Note: the PDK is modified. The flow below ran on IHP SG13G2 with a modified .lib file, in which the cells' delays, pin capacitances and power were randomly rescaled. The results are therefore not those of the original IHP SG13G2. The other PDK files (.lef, .gds, wire RC) are unchanged.

==> config.mk <==
export PLATFORM = ihp-sg13g2
export DESIGN_NAME = chien_search_par
export DESIGN_NICKNAME = d
export VERILOG_FILES = /design/src/rtl/rs_gf_pkg.sv /design/src/rtl/chien_cell.sv /design/src/rtl/chien_search_par.sv
export SDC_FILE = /design/constraint.sdc
export NUM_CORES = 1
export LEC_CHECK = 0
export ABC_AREA = 1
export BUFFER_PORTS_ARGS = -buffer_cell sg13g2_buf_1
export CAP_MARGIN = 20
export CORE_MARGIN = 20
export CORE_UTILIZATION = 40
export DETAILED_ROUTE_END_ITERATION = 12
export LIB_FILES = /design/modified/sg13g2_stdcell_typ_1p20V_25C.lib
export PLACE_DENSITY = 0.67
export SLEW_MARGIN = 20
export SYNTH_ARGS = -nofsm -noshare
export SYNTH_HDL_FRONTEND = slang
export SYNTH_SLANG_ARGS = --single-unit
==> constraint.sdc <==
create_clock -name Clk -period 1.7 [get_ports Clk]
set_input_delay 0.17 -clock Clk [delete_from_list [all_inputs] [get_ports Clk]]
set_output_delay 0.17 -clock Clk [all_outputs]
set_load 0.02 [all_outputs]
==> src/rtl/rs_gf_pkg.sv <==
// GF(2^M) constants and constant-operand helpers shared by the RS syndrome, Chien and Forney blocks.
// All functions are meant for elaboration-time constants or constant-coefficient XOR networks.
package rs_gf_pkg;

  localparam int            RS_M    = 8;
  localparam logic [RS_M:0] RS_POLY = 9'h11D;
  localparam int            RS_Q    = (1 << RS_M) - 1;

  typedef logic [RS_M-1:0] gf_t;

  typedef enum logic [1:0] {
    CHIEN_IDLE,
    CHIEN_LOAD,
    CHIEN_RUN,
    CHIEN_FINISH
  } chien_state_e;

  function automatic gf_t gf_xtime(input gf_t a, input logic [RS_M:0] poly = RS_POLY);
    return a[RS_M-1] ? ((a << 1) ^ poly[RS_M-1:0]) : (a << 1);
  endfunction

  // alpha^e for any integer e, negative exponents included
  function automatic gf_t gf_alpha_pow(input int e, input logic [RS_M:0] poly = RS_POLY);
    int  r;
    gf_t v;
    r = e % RS_Q;
    if (r < 0) r += RS_Q;
    v = gf_t'(1);
    for (int i = 0; i < r; i++) v = gf_xtime(v, poly);
    return v;
  endfunction

  function automatic int gf_log(input gf_t a, input logic [RS_M:0] poly = RS_POLY);
    gf_t v;
    v = gf_t'(1);
    for (int i = 0; i < RS_Q; i++) begin
      if (v == a) return i;
      v = gf_xtime(v, poly);
    end
    return 0;
  endfunction

  // c must be an elaboration constant so this collapses to a fixed XOR network
  function automatic gf_t gf_mul_const(input gf_t a, input gf_t c, input logic [RS_M:0] poly = RS_POLY);
    gf_t acc;
    gf_t b;
    acc = '0;
    b   = a;
    for (int i = 0; i < RS_M; i++) begin
      if (c[i]) acc ^= b;
      b = gf_xtime(b, poly);
    end
    return acc;
  endfunction

endpackage

==> src/rtl/chien_cell.sv <==
// One Lambda term sigma_k*alpha^(-k*j): holds reg_k, steps it by alpha^(-k*P) per group and
// presents the P lane offsets alpha^(-k*p) combinationally.
module chien_cell
  import rs_gf_pkg::*;
#(
  parameter int         M    = RS_M,
  parameter int         K    = 1,
  parameter int         P    = 1,
  parameter logic [M:0] POLY = RS_POLY
) (
  input  logic                  clk,
  input  logic                  reset,
  input  logic                  load,
  input  logic                  step,
  input  logic [M-1:0]          sigma,
  output logic [P-1:0][M-1:0]   term
);

  localparam gf_t STEP_C = gf_alpha_pow(-K * P, POLY);

  logic [M-1:0] reg_q;
  logic [M-1:0] reg_d;

  always_comb begin
    reg_d = reg_q;
    if (load) begin
      reg_d = sigma;
    end else if (step) begin
      reg_d = gf_mul_const(reg_q, STEP_C, POLY);
    end
  end

  always_ff @(posedge clk) begin
    if (reset) reg_q <= '0;
    else       reg_q <= reg_d;
  end

  for (genvar p = 0; p < P; p++) begin : g_lane
    localparam gf_t LANE_C = gf_alpha_pow(-K * p, POLY);
    assign term[p] = gf_mul_const(reg_q, LANE_C, POLY);
  end

endmodule

==> src/rtl/chien_search_par.sv <==
// Chien search over positions 0..N-1, P per cycle; Done at ceil(N/P)+2 cycles after Start.
// CHIEN_ODD_SUM_EN adds the OddSum port: per-root odd-term sum x*Lambda'(x) for Forney.
module chien_search_par
  import rs_gf_pkg::*;
#(
  parameter int         M    = RS_M,
  parameter int         T    = 8,
  parameter int         N    = 204,
  parameter int         P    = 1,
  parameter logic [M:0] POLY = RS_POLY,
  localparam int        LW   = $clog2(T + 1)
) (
  input  logic             Clk,
  input  logic             Reset,
  input  logic             Start,
  input  logic [M*T-1:0]   Sigma,
  input  logic [LW-1:0]    L,
  output logic             Busy,
  output logic             Done,
  output logic [M*T-1:0]   Location,
  output logic [LW-1:0]    LocCount,
  output logic             Fail
`ifdef CHIEN_ODD_SUM_EN
  ,
  output logic [M*T-1:0]   OddSum
`endif
);

  localparam int JW = $clog2(N + P + 1);

  chien_state_e          state_q, state_d;
  logic [JW-1:0]         j0_q, j0_d;
  logic [LW-1:0]         l_q, l_d;
  logic [LW-1:0]         cnt_q, cnt_d;
  logic                  ovf_q, ovf_d;
  logic                  fail_q, fail_d;
  logic [T-1:0][M-1:0]   loc_q, loc_d;
`ifdef CHIEN_ODD_SUM_EN
  logic [T-1:0][M-1:0]   odd_q, odd_d;
`endif

  logic [P-1:0][M-1:0]   term [T];
  logic [P-1:0][M-1:0]   lane_odd;
  logic [P-1:0][M-1:0]   lane_even;
  logic [P-1:0][M-1:0]   lane_sum;
  logic                  cell_load;
  logic                  cell_step;

  // Registers take Sigma directly on the Start cycle, so no separate Sigma capture is needed.
  assign cell_load = (state_q == CHIEN_IDLE) && Start;
  assign cell_step = (state_q == CHIEN_RUN);

  for (genvar k = 1; k <= T; k++) begin : g_cell
    chien_cell #(
      .M    (M),
      .K    (k),
      .P    (P),
      .POLY (POLY)
    ) u_cell (
      .clk   (Clk),
      .reset (Reset),
      .load  (cell_load),
      .step  (cell_step),
      .sigma (Sigma[M*k-1 -: M]),
      .term  (term[k-1])
    );
  end

  always_comb begin
    lane_odd  = '0;
    lane_even = '0;
    lane_sum  = '0;
    for (int p = 0; p < P; p++) begin
      for (int k = 1; k <= T; k++) begin
        if (k % 2 == 1) lane_odd[p]  ^= term[k-1][p];
        else            lane_even[p] ^= term[k-1][p];
      end
      lane_sum[p] = M'(1) ^ lane_odd[p] ^ lane_even[p];
    end
  end

  always_comb begin
    state_d = state_q;
    j0_d    = j0_q;
    l_d     = l_q;
    cnt_d   = cnt_q;
    ovf_d   = ovf_q;
    fail_d  = fail_q;
    loc_d   = loc_q;
`ifdef CHIEN_ODD_SUM_EN
    odd_d   = odd_q;
`endif
    case (state_q)
      CHIEN_IDLE: begin
        if (Start) begin
          state_d = CHIEN_LOAD;
          l_d     = L;
        end
      end
      CHIEN_LOAD: begin
        state_d = CHIEN_RUN;
        j0_d    = '0;
        cnt_d   = '0;
        ovf_d   = 1'b0;
        fail_d  = 1'b0;
        loc_d   = '1;
`ifdef CHIEN_ODD_SUM_EN
        odd_d   = '0;
`endif
      end
      CHIEN_RUN: begin
        // Ascending lane order keeps slots sorted by position within a group.
        for (int p = 0; p < P; p++) begin
          if ((int'(j0_q) + p) < N && lane_sum[p] == '0) begin
            if (int'(cnt_d) < T) begin
              for (int i = 0; i < T; i++) begin
                if (LW'(i) == cnt_d) begin
                  loc_d[i] = M'(int'(j0_q) + p);
`ifdef CHIEN_ODD_SUM_EN
                  odd_d[i] = lane_odd[p];
`endif
                end
              end
              cnt_d = cnt_d + LW'(1);
            end else begin
              ovf_d = 1'b1;
            end
          end
        end
        j0_d = j0_q + JW'(P);
        if (int'(j0_q) + P >= N) begin
          state_d = CHIEN_FINISH;
          fail_d  = (cnt_d != l_q) || ovf_d;
        end
      end
      CHIEN_FINISH: begin
        state_d = CHIEN_IDLE;
      end
      default: begin
        state_d = CHIEN_IDLE;
      end
    endcase
  end

  always_ff @(posedge Clk) begin
    if (Reset) begin
      state_q <= CHIEN_IDLE;
      j0_q    <= '0;
      l_q     <= '0;
      cnt_q   <= '0;
      ovf_q   <= 1'b0;
      fail_q  <= 1'b0;
      loc_q   <= '1;
`ifdef CHIEN_ODD_SUM_EN
      odd_q   <= '0;
`endif
    end else begin
      state_q <= state_d;
      j0_q    <= j0_d;
      l_q     <= l_d;
      cnt_q   <= cnt_d;
      ovf_q   <= ovf_d;
      fail_q  <= fail_d;
      loc_q   <= loc_d;
`ifdef CHIEN_ODD_SUM_EN
      odd_q   <= odd_d;
`endif
    end
  end

  assign Busy     = (state_q != CHIEN_IDLE);
  assign Done     = (state_q == CHIEN_FINISH);
  assign Location = loc_q;
  assign LocCount = cnt_q;
  assign Fail     = fail_q;
`ifdef CHIEN_ODD_SUM_EN
  assign OddSum   = odd_q;
`endif

endmodule

==> ihp-sg13g2_excerpts/config.mk <==
# From ihp-sg13g2/config.mk (excerpt)
# A value set with ?= is a default, which the design's own settings replace.
export DONT_USE_CELLS += \
sg13g2_lgcp_1 \
sg13g2_sighold \
sg13g2_slgcp_1 \
sg13g2_dfrbp_2
export MIN_ROUTING_LAYER    ?= Metal2
export MAX_ROUTING_LAYER    ?= Metal5
==> ihp-sg13g2_excerpts/tech.lef <==
# From ihp-sg13g2/lef/sg13g2_tech.lef (excerpt)
LAYER Metal1
  TYPE ROUTING ;
  DIRECTION HORIZONTAL ;
  PITCH 0.42 ;
  WIDTH 0.16 ;
END Metal1
LAYER Metal2
  TYPE ROUTING ;
  DIRECTION VERTICAL ;
  PITCH 0.48 ;
  WIDTH 0.20 ;
END Metal2
LAYER Metal3
  TYPE ROUTING ;
  DIRECTION HORIZONTAL ;
  PITCH 0.42 ;
  WIDTH 0.20 ;
END Metal3
LAYER Metal4
  TYPE ROUTING ;
  DIRECTION VERTICAL ;
  PITCH 0.48 ;
  WIDTH 0.20 ;
END Metal4
LAYER Metal5
  TYPE ROUTING ;
  DIRECTION HORIZONTAL ;
  PITCH 0.42 ;
  WIDTH 0.20 ;
END Metal5
# From ihp-sg13g2/lef/sg13g2_stdcell.lef (excerpt)
SITE CoreSite
  CLASS CORE ;
  SIZE 0.48 BY 3.78 ;
END CoreSite
==> ihp-sg13g2_excerpts/setRC.tcl <==
# From ihp-sg13g2/setRC.tcl (excerpt)
# Resistance in kohm and capacitance in pF, per um of wire. Final timing uses extracted values instead.
set_layer_rc -layer Metal2 -resistance 2.53519E-03 -capacitance 1.69121E-04
set_layer_rc -layer Metal3 -resistance 1.54329E-03 -capacitance 1.82832E-04
set_layer_rc -layer Metal4 -resistance 6.31424E-04 -capacitance 1.66454E-04
set_layer_rc -layer Metal5 -resistance 6.84051E-04 -capacitance 8.57431E-05
set_wire_rc -signal -resistance 2.07259E-03 -capacitance 1.73072E-04
set_wire_rc -clock -resistance 2.48603E-03 -capacitance 1.44812E-04
==> ihp-sg13g2_excerpts/modified/cells.lib <==
/* modified .lib: these are not the original PDK's values */
/* An excerpt, not the whole library; the values are the modified ones that the flow read. Cells:
   for some kinds of gate, the type with the most instances after synthesis of the first run. Some
   cells of the worst setup path after synthesis of the first run are included. Delay tables are
   given for some arcs of that path, cut to the rows and columns near its slews and loads. Of an
   arc's conditions, only those that set its delay on the path are kept. Further tables are
   examples, with their first few index points only. Everything else is left out. */
/* /design/modified/sg13g2_stdcell_typ_1p20V_25C.lib (modified) */
library (sg13g2_stdcell_typ_1p20V_25C) {
  delay_model : table_lookup;
  capacitive_load_unit (1,pf);
  leakage_power_unit : "1pW";
  time_unit : "1ns";
  voltage_unit : "1V";
  nom_voltage : 1.2;
  power_lut_template (POWER_7x7ds1) {
    variable_1 : input_transition_time;
    variable_2 : total_output_net_capacitance;
  }
  lu_table_template (TIMING_DELAY_7x7ds1) {
    variable_1 : input_net_transition;
    variable_2 : total_output_net_capacitance;
  }
  power_lut_template (passive_POWER_7x1ds1) {
    variable_1 : input_transition_time;
  }
  cell (sg13g2_a21o_1) {
    area : 12.7008;
    pin (X) {
      direction : "output";
      function : "((A1*A2)+B1)";
      timing () {
        related_pin : "B1";
        timing_sense : positive_unate;
        timing_type : combinational;
        when : "(A1 * !A2)";
        cell_rise (TIMING_DELAY_7x7ds1) {
          index_1 ("0.0186, 0.0966, 0.174");
          index_2 ("0.001, 0.0234");
          values ( \
            "0.0386125, 0.0870029", \
            "0.0634725, 0.113002", \
            "0.078986, 0.130219" \
          );
        }
      }
    }
    pin (A1) {
      direction : "input";
      capacitance : 0.00225559;
      rise_capacitance : 0.00224928;
      fall_capacitance : 0.00226191;
    }
    pin (A2) {
      direction : "input";
      capacitance : 0.00233009;
      rise_capacitance : 0.00236665;
      fall_capacitance : 0.00229352;
    }
    pin (B1) {
      direction : "input";
      capacitance : 0.00218425;
      rise_capacitance : 0.00223765;
      fall_capacitance : 0.00213087;
    }
  }
  cell (sg13g2_a21oi_1) {
    area : 9.072;
    cell_leakage_power : 210.638;
    pin (Y) {
      direction : "output";
      function : "!((A1*A2)+B1)";
    }
    pin (A1) {
      direction : "input";
      capacitance : 0.00250155;
      rise_capacitance : 0.00247831;
      fall_capacitance : 0.00252479;
    }
    pin (A2) {
      direction : "input";
      capacitance : 0.00253108;
      rise_capacitance : 0.00256953;
      fall_capacitance : 0.00249262;
    }
    pin (B1) {
      direction : "input";
      capacitance : 0.00238898;
      rise_capacitance : 0.0024475;
      fall_capacitance : 0.00233047;
    }
  }
  cell (sg13g2_and3_1) {
    area : 12.7008;
    cell_leakage_power : 227.326;
    pin (X) {
      direction : "output";
      function : "(A*B*C)";
      timing () {
        related_pin : "A";
        timing_sense : positive_unate;
        timing_type : combinational;
        cell_rise (TIMING_DELAY_7x7ds1) {
          index_1 ("0.0186, 0.0966");
          index_2 ("0.001, 0.0234");
          values ( \
            "0.111476, 0.20523", \
            "0.150908, 0.245294" \
          );
        }
      }
    }
    pin (A) {
      direction : "input";
      capacitance : 0.00202858;
      rise_capacitance : 0.00202288;
      fall_capacitance : 0.00203426;
    }
    pin (B) {
      direction : "input";
      capacitance : 0.00201153;
      rise_capacitance : 0.00204522;
      fall_capacitance : 0.00197783;
    }
    pin (C) {
      direction : "input";
      capacitance : 0.00201798;
      rise_capacitance : 0.00206129;
      fall_capacitance : 0.00197468;
    }
  }
  cell (sg13g2_buf_16) {
    area : 45.36;
    pin (X) {
      direction : "output";
      function : "A";
      timing () {
        related_pin : "A";
        timing_sense : positive_unate;
        timing_type : combinational;
        cell_fall (TIMING_DELAY_7x7ds1) {
          index_1 ("0.0186, 0.0966");
          index_2 ("0.001, 0.3744");
          values ( \
            "0.0776412, 0.159359", \
            "0.123193, 0.206502" \
          );
        }
      }
    }
    pin (A) {
      direction : "input";
      capacitance : 0.0144924;
      rise_capacitance : 0.0147354;
      fall_capacitance : 0.0142494;
    }
  }
  cell (sg13g2_buf_8) {
    area : 23.5872;
    cell_leakage_power : 748.105;
    pin (X) {
      direction : "output";
      function : "A";
      internal_power () {
        related_pin : "A";
        rise_power (POWER_7x7ds1) {
          index_1 ("0.0186, 0.0966");
          index_2 ("0.001, 0.1872, 0.312");
          values ( \
            "0.024358, 0.0271438, 0.0272847", \
            "0.0238781, 0.0258058, 0.0264723" \
          );
        }
      }
    }
    pin (A) {
      direction : "input";
      capacitance : 0.00728091;
      rise_capacitance : 0.00740252;
      fall_capacitance : 0.00715931;
    }
  }
  cell (sg13g2_dfrbpq_1) {
    area : 48.9888;
    cell_leakage_power : 827.036;
    pin (Q) {
      direction : "output";
      function : "IQ";
      timing () {
        related_pin : "CLK";
        timing_sense : non_unate;
        timing_type : rising_edge;
        cell_rise (TIMING_DELAY_7x7ds1) {
          index_1 ("0.0186, 0.0966, 0.174");
          index_2 ("0.001, 0.0234, 0.039");
          values ( \
            "0.114108, 0.161736, 0.193357", \
            "0.141535, 0.189582, 0.221288", \
            "0.160273, 0.208232, 0.23993" \
          );
        }
      }
    }
    pin (CLK) {
      direction : "input";
      capacitance : 0.00182799;
      rise_capacitance : 0.00195977;
      fall_capacitance : 0.00167424;
      internal_power () {
        rise_power (passive_POWER_7x1ds1) {
          index_1 ("0.0186, 0.0966");
          values ( \
            "0.00695948, 0.00671611" \
          );
        }
      }
    }
    pin (D) {
      direction : "input";
      capacitance : 0.000936949;
      rise_capacitance : 0.00093029;
      fall_capacitance : 0.000943615;
    }
    pin (RESET_B) {
      direction : "input";
      capacitance : 0.0033572;
      rise_capacitance : 0.00336375;
      fall_capacitance : 0.00335173;
    }
    ff (IQ,IQN) {
      clear : "RESET_B'";
      clocked_on : "CLK";
      next_state : "D";
    }
  }
  cell (sg13g2_inv_1) {
    area : 5.4432;
    cell_leakage_power : 149.948;
    pin (Y) {
      direction : "output";
      function : "!(A)";
    }
    pin (A) {
      direction : "input";
      capacitance : 0.00255203;
      rise_capacitance : 0.00259809;
      fall_capacitance : 0.00250598;
    }
  }
  cell (sg13g2_inv_8) {
    area : 18.144;
    pin (Y) {
      direction : "output";
      function : "!(A)";
      timing () {
        related_pin : "A";
        timing_sense : negative_unate;
        timing_type : combinational;
        cell_fall (TIMING_DELAY_7x7ds1) {
          index_1 ("0.0186, 0.0966");
          index_2 ("0.001, 0.1872");
          values ( \
            "0.0208776, 0.0947319", \
            "0.0407211, 0.154431" \
          );
        }
      }
    }
    pin (A) {
      direction : "input";
      capacitance : 0.0199811;
      rise_capacitance : 0.0203384;
      fall_capacitance : 0.0196239;
    }
  }
  cell (sg13g2_nand2_1) {
    area : 7.2576;
    cell_leakage_power : 193.365;
    pin (Y) {
      direction : "output";
      function : "!(A*B)";
    }
    pin (A) {
      direction : "input";
      capacitance : 0.00245304;
      rise_capacitance : 0.00248849;
      fall_capacitance : 0.00241759;
    }
    pin (B) {
      direction : "input";
      capacitance : 0.0025314;
      rise_capacitance : 0.00263163;
      fall_capacitance : 0.00243117;
    }
  }
  cell (sg13g2_nand2_2) {
    area : 10.8864;
    pin (Y) {
      direction : "output";
      function : "!(A*B)";
      timing () {
        related_pin : "A";
        timing_sense : negative_unate;
        timing_type : combinational;
        cell_fall (TIMING_DELAY_7x7ds1) {
          index_1 ("0.0186, 0.0966");
          index_2 ("0.001, 0.0468");
          values ( \
            "0.0202641, 0.0937955", \
            "0.0355249, 0.124016" \
          );
        }
      }
    }
    pin (A) {
      direction : "input";
      capacitance : 0.00475288;
      rise_capacitance : 0.00483159;
      fall_capacitance : 0.00467418;
    }
    pin (B) {
      direction : "input";
      capacitance : 0.00485616;
      rise_capacitance : 0.00505946;
      fall_capacitance : 0.00465286;
    }
  }
  cell (sg13g2_nor2_1) {
    area : 7.2576;
    cell_leakage_power : 190.724;
    pin (Y) {
      direction : "output";
      function : "!(A+B)";
    }
    pin (A) {
      direction : "input";
      capacitance : 0.00285824;
      rise_capacitance : 0.00283145;
      fall_capacitance : 0.00288503;
    }
    pin (B) {
      direction : "input";
      capacitance : 0.00274392;
      rise_capacitance : 0.0028132;
      fall_capacitance : 0.00267462;
    }
  }
  cell (sg13g2_nor2_2) {
    area : 10.8864;
    pin (Y) {
      direction : "output";
      function : "!(A+B)";
      timing () {
        related_pin : "B";
        timing_sense : negative_unate;
        timing_type : combinational;
        cell_rise (TIMING_DELAY_7x7ds1) {
          index_1 ("0.0186, 0.0966, 0.174");
          index_2 ("0.001, 0.0234, 0.039, 0.0648");
          values ( \
            "0.0264018, 0.0844196, 0.123229, 0.186797", \
            "0.0438472, 0.113256, 0.152936, 0.21695", \
            "0.0528241, 0.137371, 0.180561, 0.246338" \
          );
        }
      }
    }
    pin (A) {
      direction : "input";
      capacitance : 0.00545512;
      rise_capacitance : 0.00541214;
      fall_capacitance : 0.0054981;
    }
    pin (B) {
      direction : "input";
      capacitance : 0.00526806;
      rise_capacitance : 0.00540605;
      fall_capacitance : 0.00513006;
    }
  }
  cell (sg13g2_o21ai_1) {
    area : 9.072;
    cell_leakage_power : 173.497;
    pin (Y) {
      direction : "output";
      function : "!((A1+A2)*B1)";
      timing () {
        related_pin : "A2";
        timing_sense : negative_unate;
        timing_type : combinational;
        cell_rise (TIMING_DELAY_7x7ds1) {
          index_1 ("0.0186, 0.0966, 0.174");
          index_2 ("0.001, 0.0234, 0.039");
          values ( \
            "0.0514657, 0.1904, 0.284888", \
            "0.0773497, 0.221753, 0.31655", \
            "0.095517, 0.25238, 0.347562" \
          );
        }
      }
    }
    pin (A1) {
      direction : "input";
      capacitance : 0.00262981;
      rise_capacitance : 0.00270206;
      fall_capacitance : 0.00255756;
    }
    pin (A2) {
      direction : "input";
      capacitance : 0.00260567;
      rise_capacitance : 0.00275148;
      fall_capacitance : 0.00245985;
    }
    pin (B1) {
      direction : "input";
      capacitance : 0.00250351;
      rise_capacitance : 0.0025737;
      fall_capacitance : 0.00243332;
    }
  }
  cell (sg13g2_tiehi) {
    area : 7.2576;
    cell_leakage_power : 106.842;
    pin (L_HI) {
      direction : "output";
      function : "1";
    }
  }
  cell (sg13g2_xnor2_1) {
    area : 14.5152;
    cell_leakage_power : 249.302;
    pin (Y) {
      direction : "output";
      function : "!(A^B)";
      internal_power () {
        related_pin : "B";
        rise_power (POWER_7x7ds1) {
          index_1 ("0.0186, 0.0966, 0.174");
          index_2 ("0.001, 0.0234");
          values ( \
            "0.00628418, 0.00625806", \
            "0.0060178, 0.00614234", \
            "0.00602221, 0.00615336" \
          );
        }
      }
    }
    pin (A) {
      direction : "input";
      capacitance : 0.00550935;
      rise_capacitance : 0.00554188;
      fall_capacitance : 0.00547683;
    }
    pin (B) {
      direction : "input";
      capacitance : 0.00498654;
      rise_capacitance : 0.00500742;
      fall_capacitance : 0.00496567;
    }
  }
  cell (sg13g2_xor2_1) {
    area : 14.5152;
    pin (X) {
      direction : "output";
      function : "(A^B)";
      timing () {
        related_pin : "A";
        timing_sense : positive_unate;
        timing_type : combinational;
        when : "!B";
        cell_rise (TIMING_DELAY_7x7ds1) {
          index_1 ("0.0186, 0.0966, 0.174");
          index_2 ("0.001, 0.0234, 0.039");
          values ( \
            "0.0538765, 0.15423, 0.222068", \
            "0.0815265, 0.181372, 0.249378", \
            "0.100209, 0.19958, 0.267453" \
          );
        }
      }
    }
    pin (A) {
      direction : "input";
      capacitance : 0.00563036;
      rise_capacitance : 0.00569738;
      fall_capacitance : 0.00556334;
    }
    pin (B) {
      direction : "input";
      capacitance : 0.0050329;
      rise_capacitance : 0.00511243;
      fall_capacitance : 0.00495336;
    }
  }
}
(results with the modified .lib)
**Yosys cells after proc, flatten, opt, wreduce, memory -nomap -nowiden**

Cells that the tools add are included.

- Add/subtract/negate cells: 3
- $lt $le $gt $ge: 3
- Eq/ne operators: 23
- Muxes and demuxes: 90
- Bitwise operators: 81
- Reduce and logical (&&, ||, !) cells: 20

Operator list:

| operator | count |
|---|---|
| $xor 8x8->8 | 31 |
| $mux 5 | 49 |
| $not 4->4 | 49 |
| $mux 8 | 24 |
| $mux 64 | 2 |
| $pmux 64 s2 | 1 |
| $reduce_and 4->1 | 8 |
| $ne 2x1->1 const B | 11 |
| $eq 3x4->1 const A | 4 |
| $pmux 8 s2 | 1 |
| $mux 4 | 3 |
| $add 8x1->9 const B | 1 |
| $ge 9x8->1 const B | 1 |
| $add 8x1->8 const B | 1 |
| $eq 2x4->1 const A | 2 |
| $logic_not 8->1 | 1 |
| $lt 8x8->1 const B | 1 |
| $pmux 2 s4 | 1 |
| $pmux 4 s2 | 1 |
| $reduce_and 2->1 | 3 |
| $reduce_bool 2->1 | 3 |
| $add 4x1->4 const B | 1 |
| $eq 1x4->1 const A | 1 |
| $eq 2x2->1 const B | 2 |
| 12 further kinds | 18 |

- Register bits after elaboration: 148
- Input port bits: 71
- Output and inout port bits: 71

**Longest topological paths before layout**

Gate-level depths: netlist of the first run.

- Depth after elaboration: 17
- Gate-level depth with buffers: 18
- Mapped depth without buffers: 17

**Cells and area by module**

Synthesis of the first run repeated with hierarchy kept, for this count alone.

- Cells, all modules: 1095
- Area, all modules: 17222.0 um^2

By module, submodules not included:

| module | instances | cells an instance | area an instance (um^2) |
|---|---|---|---|
| chien_search_par | 1 | 544 | 8781.7 |
| chien_cell at g_cell[8].u_cell | 1 | 94 | 1398.6 |
| chien_cell at g_cell[5].u_cell | 1 | 93 | 1277.1 |
| chien_cell at g_cell[3].u_cell | 1 | 77 | 1139.1 |
| chien_cell at g_cell[7].u_cell | 1 | 70 | 1090.2 |
| chien_cell at g_cell[4].u_cell | 1 | 56 | 968.6 |
| chien_cell at g_cell[6].u_cell | 1 | 60 | 963.1 |
| chien_cell at g_cell[1].u_cell | 1 | 55 | 816.5 |
| chien_cell at g_cell[2].u_cell | 1 | 46 | 787.1 |

**Least setup slack after synthesis of the first run**

No wires, ideal clock.

- Path type: register to register
- From: reg g_cell[8].u_cell.reg_q[4]
- To: reg loc_q (netlist bit Location[13])
- Library setup time: 0.083 ns
- Arrival time: 1.105 ns
- Slack: 0.511 ns
- Stages on the path, launching flop included: 15
- Path buffers: 2
- Clock period less this slack: 1.189 ns
- Path through: dfrbpq_1 -> buf_8 -> xor2_1 -> xnor2_1 -> xor2_1 -> nand2_2 -> nor2_2 -> nand2_2 -> nor2_2 -> nand4_1 -> nand2_2 -> inv_8 -> buf_16 -> o21ai_1 -> a21o_1

- Word-level cells in the longest chain between the ends: 6

RTL lines:

| element | RTL line | text |
|---|---|---|
| start, declared | chien_cell.sv:21 | `logic [M-1:0] reg_q;` |
| start signal, assigned | chien_cell.sv:35 | `else reg_q <= reg_d;` |
| $xor 8x8->8 | chien_search_par.sv:76 | `else lane_even[p] ^= term[k-1][p];` |
| $xor 8x8->8 | chien_search_par.sv:78 | `lane_sum[p] = M'(1) ^ lane_odd[p] ^ lane_even[p];` |
| $logic_not 8->1 | chien_search_par.sv:114 | `if ((int'(j0_q) + p) < N && lane_sum[p] == '0) begin` |
| $logic_and 1x1->1 | chien_search_par.sv:114 |  |
| $ne 2x1->1 (no line) | -- |  |
| $reduce_and 4->1 (no line) | -- |  |
| end signal, assigned | chien_search_par.sv:164 | `loc_q <= loc_d;` |
| end, declared | chien_search_par.sv:37 | `logic [T-1:0][M-1:0] loc_q, loc_d;` |

Every way passes these cells.
A chain may end at the register's enable or synchronous reset.

**Final worst setup path of the first run**

- From: reg state_q[0]
- To: reg loc_q (netlist bit Location[48])

- Word-level cells in the longest chain between the ends: 3
- Elaborated cells on any way between the ends: 8

RTL lines:

| element | RTL line | text |
|---|---|---|
| start, declared | chien_search_par.sv:31 | `chien_state_e state_q, state_d;` |
| start signal, assigned | chien_search_par.sv:158 | `state_q <= state_d;` |
| $eq 2x2->1 / $eq 2x1->1 (equally long branches) | chien_search_par.sv:93 | `case (state_q)` |
| $ne 2x1->1 (no line) / $reduce_bool 2->1 (equally long branches) | -- |  |
| $reduce_and 4->1 (no line) | -- |  |

Parallel ways exist; a longest one is shown, timed or not.

**Use of the excerpt's cells after synthesis of the first run**

Instances and area:

| cell | count | total area (um^2) |
|---|---|---|
| dfrbpq_1 | 148 | 7250.3 |
| xnor2_1 | 139 | 2017.6 |
| nand2_1 | 132 | 958.0 |
| o21ai_1 | 86 | 780.2 |
| a21oi_1 | 78 | 707.6 |
| a21o_1 | 65 | 825.6 |
| buf_8 | 48 | 1132.2 |
| xor2_1 | 43 | 624.2 |
| nor2_1 | 42 | 304.8 |
| inv_1 | 25 | 136.1 |
| nor2_2 | 7 | 76.2 |
| nand2_2 | 4 | 43.5 |
| buf_16 | 1 | 45.4 |
| inv_8 | 1 | 18.1 |
| and3_1 | 1 | 12.7 |
| tiehi | 1 | 7.3 |
| other types (12) | 180 | 1816.1 |
| total | 1001 | 16755.9 |

**Slew, load and delay along the worst setup path after synthesis of the first run**

No wires, ideal clock.

- Path type: register to register
- Launch clock arrival: 0.0000 ns

Arcs:

| cell | timing arc | edges | slew at the input (ns) | fanout | load (pF) | arc delay (ns) |
|---|---|---|---|---|---|---|
| dfrbpq_1 | CLK to Q | rise to rise | 0.0000 | 1 | 0.0074 | 0.1212 |
| buf_8 | A to X | rise to rise | 0.0305 | 5 | 0.0238 | 0.0868 |
| xor2_1 | B to X | rise to rise | 0.0319 | 1 | 0.0050 | 0.0774 |
| xnor2_1 | B to Y | rise to rise | 0.0525 | 2 | 0.0112 | 0.0914 |
| xor2_1 | A to X | rise to rise | 0.0938 | 1 | 0.0051 | 0.0986 |
| nand2_2 | B to Y | rise to fall | 0.0558 | 1 | 0.0055 | 0.0404 |
| nor2_2 | A to Y | fall to rise | 0.0260 | 4 | 0.0123 | 0.0642 |
| nand2_2 | A to Y | rise to fall | 0.0616 | 2 | 0.0076 | 0.0404 |
| nor2_2 | B to Y | fall to rise | 0.0311 | 6 | 0.0264 | 0.0964 |
| nand4_1 | A to Y | rise to fall | 0.1077 | 1 | 0.0047 | 0.0853 |
| nand2_2 | A to Y | fall to rise | 0.0737 | 5 | 0.0310 | 0.0643 |
| inv_8 | A to Y | rise to fall | 0.0583 | 3 | 0.0192 | 0.0402 |
| buf_16 | A to X | fall to fall | 0.0265 | 10 | 0.0238 | 0.0873 |
| o21ai_1 | A2 to Y | fall to rise | 0.0255 | 1 | 0.0022 | 0.0615 |
| a21o_1 | B1 to X | rise to rise | 0.0548 | 1 | 0.0009 | 0.0500 |

- Arrival time: 1.1053 ns
- Data required time: 1.6166 ns
- Slack: 0.5113 ns

(results with the modified .lib)
==> reports/qor.txt, run 1 <==
register area share after synthesis: 43.27%
CP Data Required Time: 2.06 ns
DP Wirelength: 27440 µm
All-Layer GR Usage: 7.918%
hold_sp: Sigma[51]
core area: 40970 µm²
die height: 244.7 µm
Mapped Cells: 1001
port buffer count: 141
post-cts sizing count: 0
io pins: 142
kind of critical path: reg2reg
vias post-DR: 7781
Filler cells: 2394
power density over the cells: 454.8 nW/µm²
Setup Buffers After CTS: 0
Yosys reg bits: 148
Clk Latency, worst-skew pair: 0.45 ns
crit path max-delay cell type: buf_1
Final #Nets: 1458
reg2reg path depth: 8
area grow syn2layout: 22.31%
Max Transition Viols Final: 0
failing checks: max-fanout violations
CTS sink cnt: 148
minimum clock period: 1.497 ns
setup TNS: 0 ns
Worst Skew: 0.01652 ns
pins over their fanout limit: 1
drt first pass iters: 4
Crit path max-delay family: buffers and inverters
RSZ-0062 raised after global routing: false
Netlist Area Pre-Place: 16760 µm²
Routed WL per cell: 25.51 µm
Metal2 usage in global routing: 19.52%
CTS tree: done
Final Hold Fails: 0
first-pass GRT wire length: 54680 µm
most used routing layer: Metal2
critical path data arrival time: 1.86 ns
H-tree level count: 5
die area: 59870 µm²
GR Util Metal3: 12.69%
pre-CTS setup slack: 0.1933 ns
Crit. End Element: register
fin crit share: 88.07%
Design Area, Final: 20500 µm²
Critical Path, Cell by Cell: inv_1, nand2_1, buf_1, buf_1, nor2_1, buf_1, o21ai_1, a21o_1
total CTS buffers: 49
Antenna diodes: 0
CP max FO: 7
final setup margin: 0.2028 ns
VDD IR-drop max: 22760 µV
Tightest Pin Transition: 0.4479 ns
Register Area: 7250 µm²
GRT Metal4 Usage: 0.1764%
worst hold-check path type: in2reg
clk slew on worst S/H paths: 0.03 ns
placed inst area: 17800 µm²
grt ovf: 0
Initial Utilization: 40.91%
FF-to-FF End: Location[48]$_SDFFE_PP1P_
Crit path largest cell delay: 0.28 ns
status: complete, but fails checks
Tapcells: 0
yosys warns: 1
1st-iter DRT viols: 366
synth unique cells: 28
Via density: 5.570
Rel. slew slack: 82.14%
reg2reg setup slack: 0.20 ns
setup violators final: 0
leakage power: 2466 nW
worst hold stages: 4
row count: 53
Worst R2R Start: state_q[0]$_SDFFE_PP0P_
die width: 244.7 µm
Longest Clk Path Bufs: 3
pin count of the biggest net entering global routing: 17
Critical Path Source: state_q[0]$_SDFFE_PP0P_
synthesized area per cell: 16.74 µm²
ratio of cells with drive above 1 in the final layout: 5.297%
most numerous cell on the critical path: buf_1
GPL Wtd Cong: 0.4892
Root Buffer: buf_8
vias in the first global route: 8134
final wirelength: 35640 µm
initial antenna violation count: 0
Buf+Inv Stages, Crit Path: 4
f_max: 0.6679 GHz
# DRC: 0
crit start category: register
area of the multi-input gates: 7640 µm²
Routed Antenna Nets: 0
Hold Path End: g_cell[7].u_cell.term[3]$_SDFFE_PP0P_
Max-Cap Viols: 0
## Yosys cell counts
master | instances | share of area (%)
a21o_1 | 65 | 4.9
a21oi_1 | 78 | 4.2
a21oi_2 | 5 | 0.43
a221oi_1 | 13 | 1.1
a22oi_1 | 51 | 3.3
and3_1 | 1 | 0.076
buf_1 | 42 | 1.8
buf_16 | 1 | 0.27
buf_2 | 7 | 0.38
buf_4 | 11 | 0.95
buf_8 | 48 | 6.8
dfrbpq_1 | 148 | 43
inv_1 | 25 | 0.81
inv_8 | 1 | 0.11
nand2_1 | 132 | 5.7
nand2_2 | 4 | 0.26
nand2b_1 | 6 | 0.32
nand3_1 | 17 | 0.92
nand3b_1 | 2 | 0.15
nand4_1 | 2 | 0.13
nor2_1 | 42 | 1.8
nor2_2 | 7 | 0.45
nor2b_1 | 13 | 0.70
nor3_1 | 11 | 0.60
o21ai_1 | 86 | 4.7
tiehi | 1 | 0.043
xnor2_1 | 139 | 12
xor2_1 | 43 | 3.7
## kinds of logic (layout without fill, tap and decap cells)
family / Yosys count / in the layout / synth area share (%)
compound gates: 298 / 298 / 18.67
buf+inv: 135 / 384 / 11.10
simple gates: 237 / 237 / 11.15
other cells: 1 / 148 / 0.04331
flops: 148 / 148 / 43.27
xor+xnor: 182 / 182 / 15.77
## worst max-delay path by stage
stage / cells after the start / end / slack (ns)
2_1_floorplan: 14 / Location[13]$_SDFFE_PP1P_ / 0.51
3_3_place_gp: 8 / Location[40]$_SDFFE_PP1P_ / 0.19
3_5_place_dp: 8 / Location[32]$_SDFFE_PP1P_ / 0.19
4_1_cts: 8 / Location[48]$_SDFFE_PP1P_ / 0.20
5_1_grt: 8 / Location[16]$_SDFFE_PP1P_ / 0.11
6_report: 8 / Location[48]$_SDFFE_PP1P_ / 0.20
## area by class of cell
| type | instances | area share, % |
|---|---|---|
| inverters | 26 | 0.7524 |
| tie cells | 148 | 5.240 |
| flip-flops and latches | 148 | 35.37 |
| clock buffers | 61 | 7.763 |
| repair buffers | 297 | 13.60 |
| multi-input cells | 717 | 37.28 |
## registers in the layout (all words and copies together), names as in the netlist
signal              count
Fail                    1
LocCount                4
Location               64
g_cell.u_cell.term     64
j0_q                    8
l_q                     4
ovf_q                   1
state_q                 2
## placed cells by master (no fill, tap or decap), types with 11 or more instances in the layout
cell	Yosys	final
buf_1	42	233
dfrbpq_1	148	148
tiehi	1	148
xnor2_1	139	139
nand2_1	132	132
o21ai_1	86	86
a21oi_1	78	78
dlygate4sd3_1	0	68
a21o_1	65	65
a22oi_1	51	51
xor2_1	43	43
nor2_1	42	42
buf_8	48	33
inv_1	25	25
nand3_1	17	17
buf_16	1	16
nor2b_1	13	13
a221oi_1	13	13
nor3_1	11	11
## metrics by stage
stage	total power (W)	cells	util, %	hold slack (ns)
after floorplan	0.005796	1148	-	0.2081
after global placement	0.006247	1268	43.44	0.2104
after detailed placement	0.006300	1268	43.44	0.2120
after CTS	0.009369	1397	50.04	0.01126
after global routing	0.009918	1397	50.04	0.01743
final	0.009321	1397	50.04	0.02163
## where the power goes
part	internal (W)	switching [W]	total, W
clock network	0.00189	0.00108	0.00297
registers	0.00330	0.000361	0.00366
logic	0.00105	0.00164	0.00269
## routing by layer
metal   wire length (µm)  vias up
Metal3             15770      146
Metal5                 0        -
Metal1                 -     4103
Metal2             19000     3532
Metal4               880        0
## worst register-to-register path, stage by stage, from the launching register on
cell	delay (ns)
dfrbpq_1	0.13
inv_1	0.05
nand2_1	0.12
buf_1	0.25
buf_1	0.23
nor2_1	0.19
buf_1	0.28
o21ai_1	0.10
a21o_1	0.08
## repair_timing
action / CTS / global route
hold buffers: 68 / 0
setup endpoints to repair: 0 / 0
endpoints found under the hold margin: 67 / 0
Power figures use the tool's default switching activity.
==> run 2: changes to the inputs <==
--- a/config.mk
+++ b/config.mk
@@ -8,7 +8,6 @@
 export ABC_AREA = 1
 export BUFFER_PORTS_ARGS = -buffer_cell sg13g2_buf_1
 export CAP_MARGIN = 20
-export CORE_MARGIN = 20
 export CORE_UTILIZATION = 40
 export DETAILED_ROUTE_END_ITERATION = 12
 export LIB_FILES = /design/modified/sg13g2_stdcell_typ_1p20V_25C.lib
(results with the modified .lib)
==> reports/qor.txt, run 2 (synthesized netlist as in run 1, its figures left out) <==
clk slew on worst S/H paths: 0.03 ns
Clk Latency, worst-skew pair: 0.45 ns
initial antenna violation count: 0
commonest non-fill, non-tap cells in the layout: 237 x buf_1, 148 x dfrbpq_1, 148 x tiehi, 139 x xnor2_1, 132 x nand2_1
final wirelength: 35110 µm
reg2reg setup slack: 0.18 ns
final setup margin: 0.1763 ns
io pins: 142
row count: 53
All-Layer GR Usage: 8.177%
CP max FO: 8
Max Transition Viols Final: 0
Initial Utilization: 41.00%
DP Wirelength: 26990 µm
pre-CTS setup slack: 0.1950 ns
crit start category: register
Via density: 5.553
leakage power: 2469 nW
Tapcells: 0
1st-iter DRT viols: 527
area grow syn2layout: 22.37%
Crit path largest cell delay: 0.19 ns
Worst R2R Start: g_cell[6].u_cell.term[0]$_SDFFE_PP0P_
Rel. slew slack: 83.08%
die width: 239.7 µm
ratio of cells with drive above 1 in the final layout: 5.007%
CTS tree: done
Antenna diodes: 0
Routed WL per cell: 25.11 µm
Max-Cap Viols: 0
status: complete, but fails checks
setup violators final: 0
fin crit share: 89.63%
reg2reg path depth: 13
CTS sink cnt: 148
Final #Nets: 1459
Worst Skew: 0.01274 ns
crit path max-delay cell type: dfrbpq_1
critical path data arrival time: 1.88 ns
most numerous cell on the critical path: nand2_1
Final Hold Fails: 0
vias post-DR: 7763
Setup Buffers After CTS: 0
total CTS buffers: 49
GPL Wtd Cong: 0.5040
port buffer count: 141
vias in the first global route: 8025
f_max: 0.6563 GHz
H-tree level count: 5
grt ovf: 0
minimum clock period: 1.524 ns
Root Buffer: buf_8
core area: 40870 µm²
Tightest Pin Transition: 0.4243 ns
power density over the cells: 453.1 nW/µm²
Longest Clk Path Bufs: 3
VDD IR-drop max: 17420 µV
Crit. End Element: register
commonest non-fill, non-tap cell in the layout: buf_1
FF-to-FF End: Location[57]$_SDFFE_PP1P_
pins over their fanout limit: 1
first-pass GRT wire length: 54700 µm
Hold Path End: g_cell[7].u_cell.term[3]$_SDFFE_PP0P_
setup TNS: 0 ns
Critical Path, Cell by Cell: xnor2_1, xor2_1, nand2_1, nand2_1, nor2_1, nand3_1, nor2_1, nand2_1, nor2b_1, nor2_2, buf_1, o21ai_1, a21o_1
failing checks: max-fanout violations
Buf+Inv Stages, Crit Path: 1
Layout Utilization: 50.18%
worst hold stages: 5
kind of critical path: reg2reg
RSZ-0062 raised after global routing: false
worst hold-check path type: in2reg
pin count of the biggest net entering global routing: 17
# DRC: 0
drt first pass iters: 4
die height: 239.7 µm
die area: 57450 µm²
hold_sp: Start
CP Data Required Time: 2.06 ns
Routed Antenna Nets: 0
Crit path max-delay family: simple AND/OR/NAND/NOR gates
run 2: routing by layer:
metal,GRT usage (%),vias up,routed length [µm]
Metal4,0.2128,0,922
Metal5,0,-,0
Metal1,-,4110,-
Metal2,20.27,3515,18610
Metal3,13.00,138,15580
run 2: worst max path at each step:
stage,from,endpoint,slack (ns),depth (start not counted)
after floorplan,g_cell[8].u_cell.term[4]$_SDFFE_PP0P_,Location[13]$_SDFFE_PP1P_,0.51,14
after global placement,state_q[1]$_SDFFE_PP0P_,g_cell[1].u_cell.term[3]$_SDFFE_PP0P_,0.21,8
final,g_cell[6].u_cell.term[0]$_SDFFE_PP0P_,Location[57]$_SDFFE_PP1P_,0.18,13
after global routing,g_cell[4].u_cell.term[7]$_SDFFE_PP0P_,Location[57]$_SDFFE_PP1P_,0.04,12
after CTS,state_q[1]$_SDFFE_PP0P_,g_cell[3].u_cell.term[4]$_SDFFE_PP0P_,0.19,8
after detailed placement,state_q[1]$_SDFFE_PP0P_,g_cell[3].u_cell.term[4]$_SDFFE_PP0P_,0.20,8
run 2: power breakdown:
group	internal (W)	total [W]	switching [W]
combinational	0.00105	0.00268	0.00163
clock	0.00189	0.00295	0.00106
sequential	0.00330	0.00366	0.000361
run 2: area by class of cell:
type | instances | area (µm²)
Timing Repair Buffer | 298 | 2796
Multi-Input combinational cell | 717 | 7640
Sequential cell | 148 | 7250
Inverter | 26 | 154.2
Tie cell | 148 | 1074
Fill cell | 2347 | 20360
Clock buffer | 61 | 1591
run 2: metrics by stage:
stage	total power, W	hold slack, ns	area [µm²]	std cells
6_report	0.009291	0.05203	20510	1398
5_1_grt	0.009902	0.03393	20510	1398
4_1_cts	0.009344	0.004504	20490	1397
3_5_place_dp	0.006286	0.2120	17790	1268
3_3_place_gp	0.006243	0.2104	17790	1268
2_1_floorplan	0.005796	0.2081	17820	1148
run 2: worst register-to-register path: cells and delay by family, from the launching register on:
family                    cells  stage delay (ns)
AOI/OAI and AO/OA             2             0.19
xor gates and xnor gates      2             0.25
buffers and inverters         1             0.19
DFF                           1             0.19
and+or+nand+nor               8             0.63
run 2: what timing repair did:
action,4_1_cts,5_1_grt
endpoints found under the hold margin,68,1
hold buffers,68,1
gates resized for setup,0,0
==> run 3: changes to the inputs <==
--- a/config.mk
+++ b/config.mk
@@ -16,3 +16,4 @@
 export SYNTH_ARGS = -nofsm -noshare
 export SYNTH_HDL_FRONTEND = slang
 export SYNTH_SLANG_ARGS = --single-unit
+export TNS_END_PERCENT = 50
==> constraint.sdc (replaced) <==
create_clock -name Clk -period 1.87 [get_ports Clk]
set_input_delay 0.187 -clock Clk [delete_from_list [all_inputs] [get_ports Clk]]
set_output_delay 0.187 -clock Clk [all_outputs]
set_load 0.02 [all_outputs]
(results with the modified .lib)
==> reports/qor.txt, run 3 (synthesized netlist as in run 1, its figures left out) <==
status: complete, but fails checks
failing checks: max-fanout violations
crit path max-delay cell type: buf_1
Root Buffer: buf_8
total CTS buffers: 49
port buffer count: 141
row count: 53
Tapcells: 0
hold buffers post-CTS: 66
vias post-DR: 7736
ratio of cells with drive above 1 in the final layout: 5.112%
Buf+Inv Stages, Crit Path: 3
Critical Path, Cell by Cell: nor2_1, nand2_1, nand2_1, inv_1, buf_1, buf_1, nand2_1, a21oi_1
Via density: 5.569
pins over their fanout limit: 1
crit start category: register
Tightest Pin Transition: 0.4292 ns
most numerous cell on the critical path: nand2_1
area grow syn2layout: 21.83%
die height: 239.7 µm
Clk Latency, worst-skew pair: 0.44 ns
Crit path largest cell delay: 0.28 ns
final setup margin: 0.3407 ns
CTS tree: done
Final #Nets: 1450
leakage power: 2458 nW
critical path data arrival time: 1.88 ns
Worst Skew: 0.006369 ns
final wirelength: 35210 µm
VDD IR-drop max: 8921 µV
pin count of the biggest net entering global routing: 17
setup TNS: 0 ns
core area: 40870 µm²
f_max: 0.6539 GHz
first-pass GRT wire length: 55120 µm
# DRC: 0
1st-iter DRT viols: 510
kind of critical path: reg2reg
final total power: 0.008431 W
commonest non-fill, non-tap cell in the layout: buf_1
Initial Utilization: 41.00%
DP Wirelength: 27210 µm
pre-CTS setup slack: 0.3628 ns
vias in the first global route: 8055
fin crit share: 81.78%
Routed WL per cell: 25.35 µm
commonest non-fill, non-tap cells in the layout: 230 x buf_1, 148 x dfrbpq_1, 148 x tiehi, 139 x xnor2_1, 132 x nand2_1
worst hold-check path type: in2reg
die width: 239.7 µm
io pins: 142
clk slew on worst S/H paths: 0.03 ns
Routed Antenna Nets: 0
Crit. End Element: register
CTS sink cnt: 148
CP Data Required Time: 2.22 ns
drt first pass iters: 4
H-tree level count: 5
Crit path max-delay family: buffers and inverters
Max Transition Viols Final: 0
die area: 57450 µm²
setup violators final: 0
grt ovf: 0
GPL Wtd Cong: 0.5010
Final Hold Fails: 0
Setup Buffers After CTS: 0
Max-Cap Viols: 0
post-cts sizing count: 0
Rel. slew slack: 82.88%
minimum clock period: 1.529 ns
Antenna diodes: 0
Longest Clk Path Bufs: 3
All-Layer GR Usage: 8.224%
RSZ-0062 raised after global routing: false
power density over the cells: 413.0 nW/µm²
initial antenna violation count: 0
CP max FO: 8
## run 3: cell count changes in the layout (fill, tap and decap cells not counted)
cell,previous run,this run
buf_2,4,5
dlygate4sd3_1,69,66
buf_1,237,230
## run 3: tightest hold or removal path: stages
cell and delay (ns):
buf_1 0.06, a21o_1 0.10, o21ai_1 0.04, a21oi_1 0.04
## run 3: routing by layer
layer	share of wire, %	wire length [µm]	track usage (%)	vias up
Metal4	2.2	777	0.04560	0
Metal1	-	-	-	4082
Metal3	45	15750	13.07	110
Metal5	0	0	0	-
Metal2	53	18680	20.55	3544
## run 3: through the flow
stage / instance area, µm² / hold slack (ns) / util [%] / instances
finish: 20420 / 0.02405 / 49.95 / 1389
global route: 20420 / 0.004420 / 49.95 / 1389
CTS: 20420 / 0.01337 / 49.95 / 1389
detailed placement: 17750 / 0.2120 / 43.42 / 1262
global placement: 17750 / 0.2101 / 43.42 / 1262
floorplan: 17820 / 0.2081 / - / 1148
## run 3: worst paths after layout
path / endpoint / slack (ns) / depth (start not counted) / from
setup reg to reg: g_cell[4].u_cell.term[2]$_SDFFE_PP0P_ / 0.34 / 8 / state_q[1]$_SDFFE_PP0P_
hold reg to reg: Location[26]$_SDFFE_PP1P_ / 0.22 / 1 / Location[26]$_SDFFE_PP1P_
setup / recovery: g_cell[4].u_cell.term[2]$_SDFFE_PP0P_ / 0.34 / 8 / state_q[1]$_SDFFE_PP0P_
hold / removal: g_cell[4].u_cell.term[2]$_SDFFE_PP0P_ / 0.02 / 4 / Sigma[26]
## run 3: layout make-up
type | count | area [µm²]
fill | 2397 | 20450
multi-input combinational | 717 | 7640
sequential | 148 | 7250
timing repair buffer | 289 | 2705
clock buffer | 61 | 1591
tie | 148 | 1074
inverter | 26 | 154.2
## run 3: report_power, final
part / total (W) / internal, W / switching [W]
clock: 0.00267 / 0.00172 / 0.000954
sequential: 0.00333 / 0.00300 / 0.000330
combinational: 0.00242 / 0.000946 / 0.00148
total: 0.00843 / 0.00567 / 0.00276
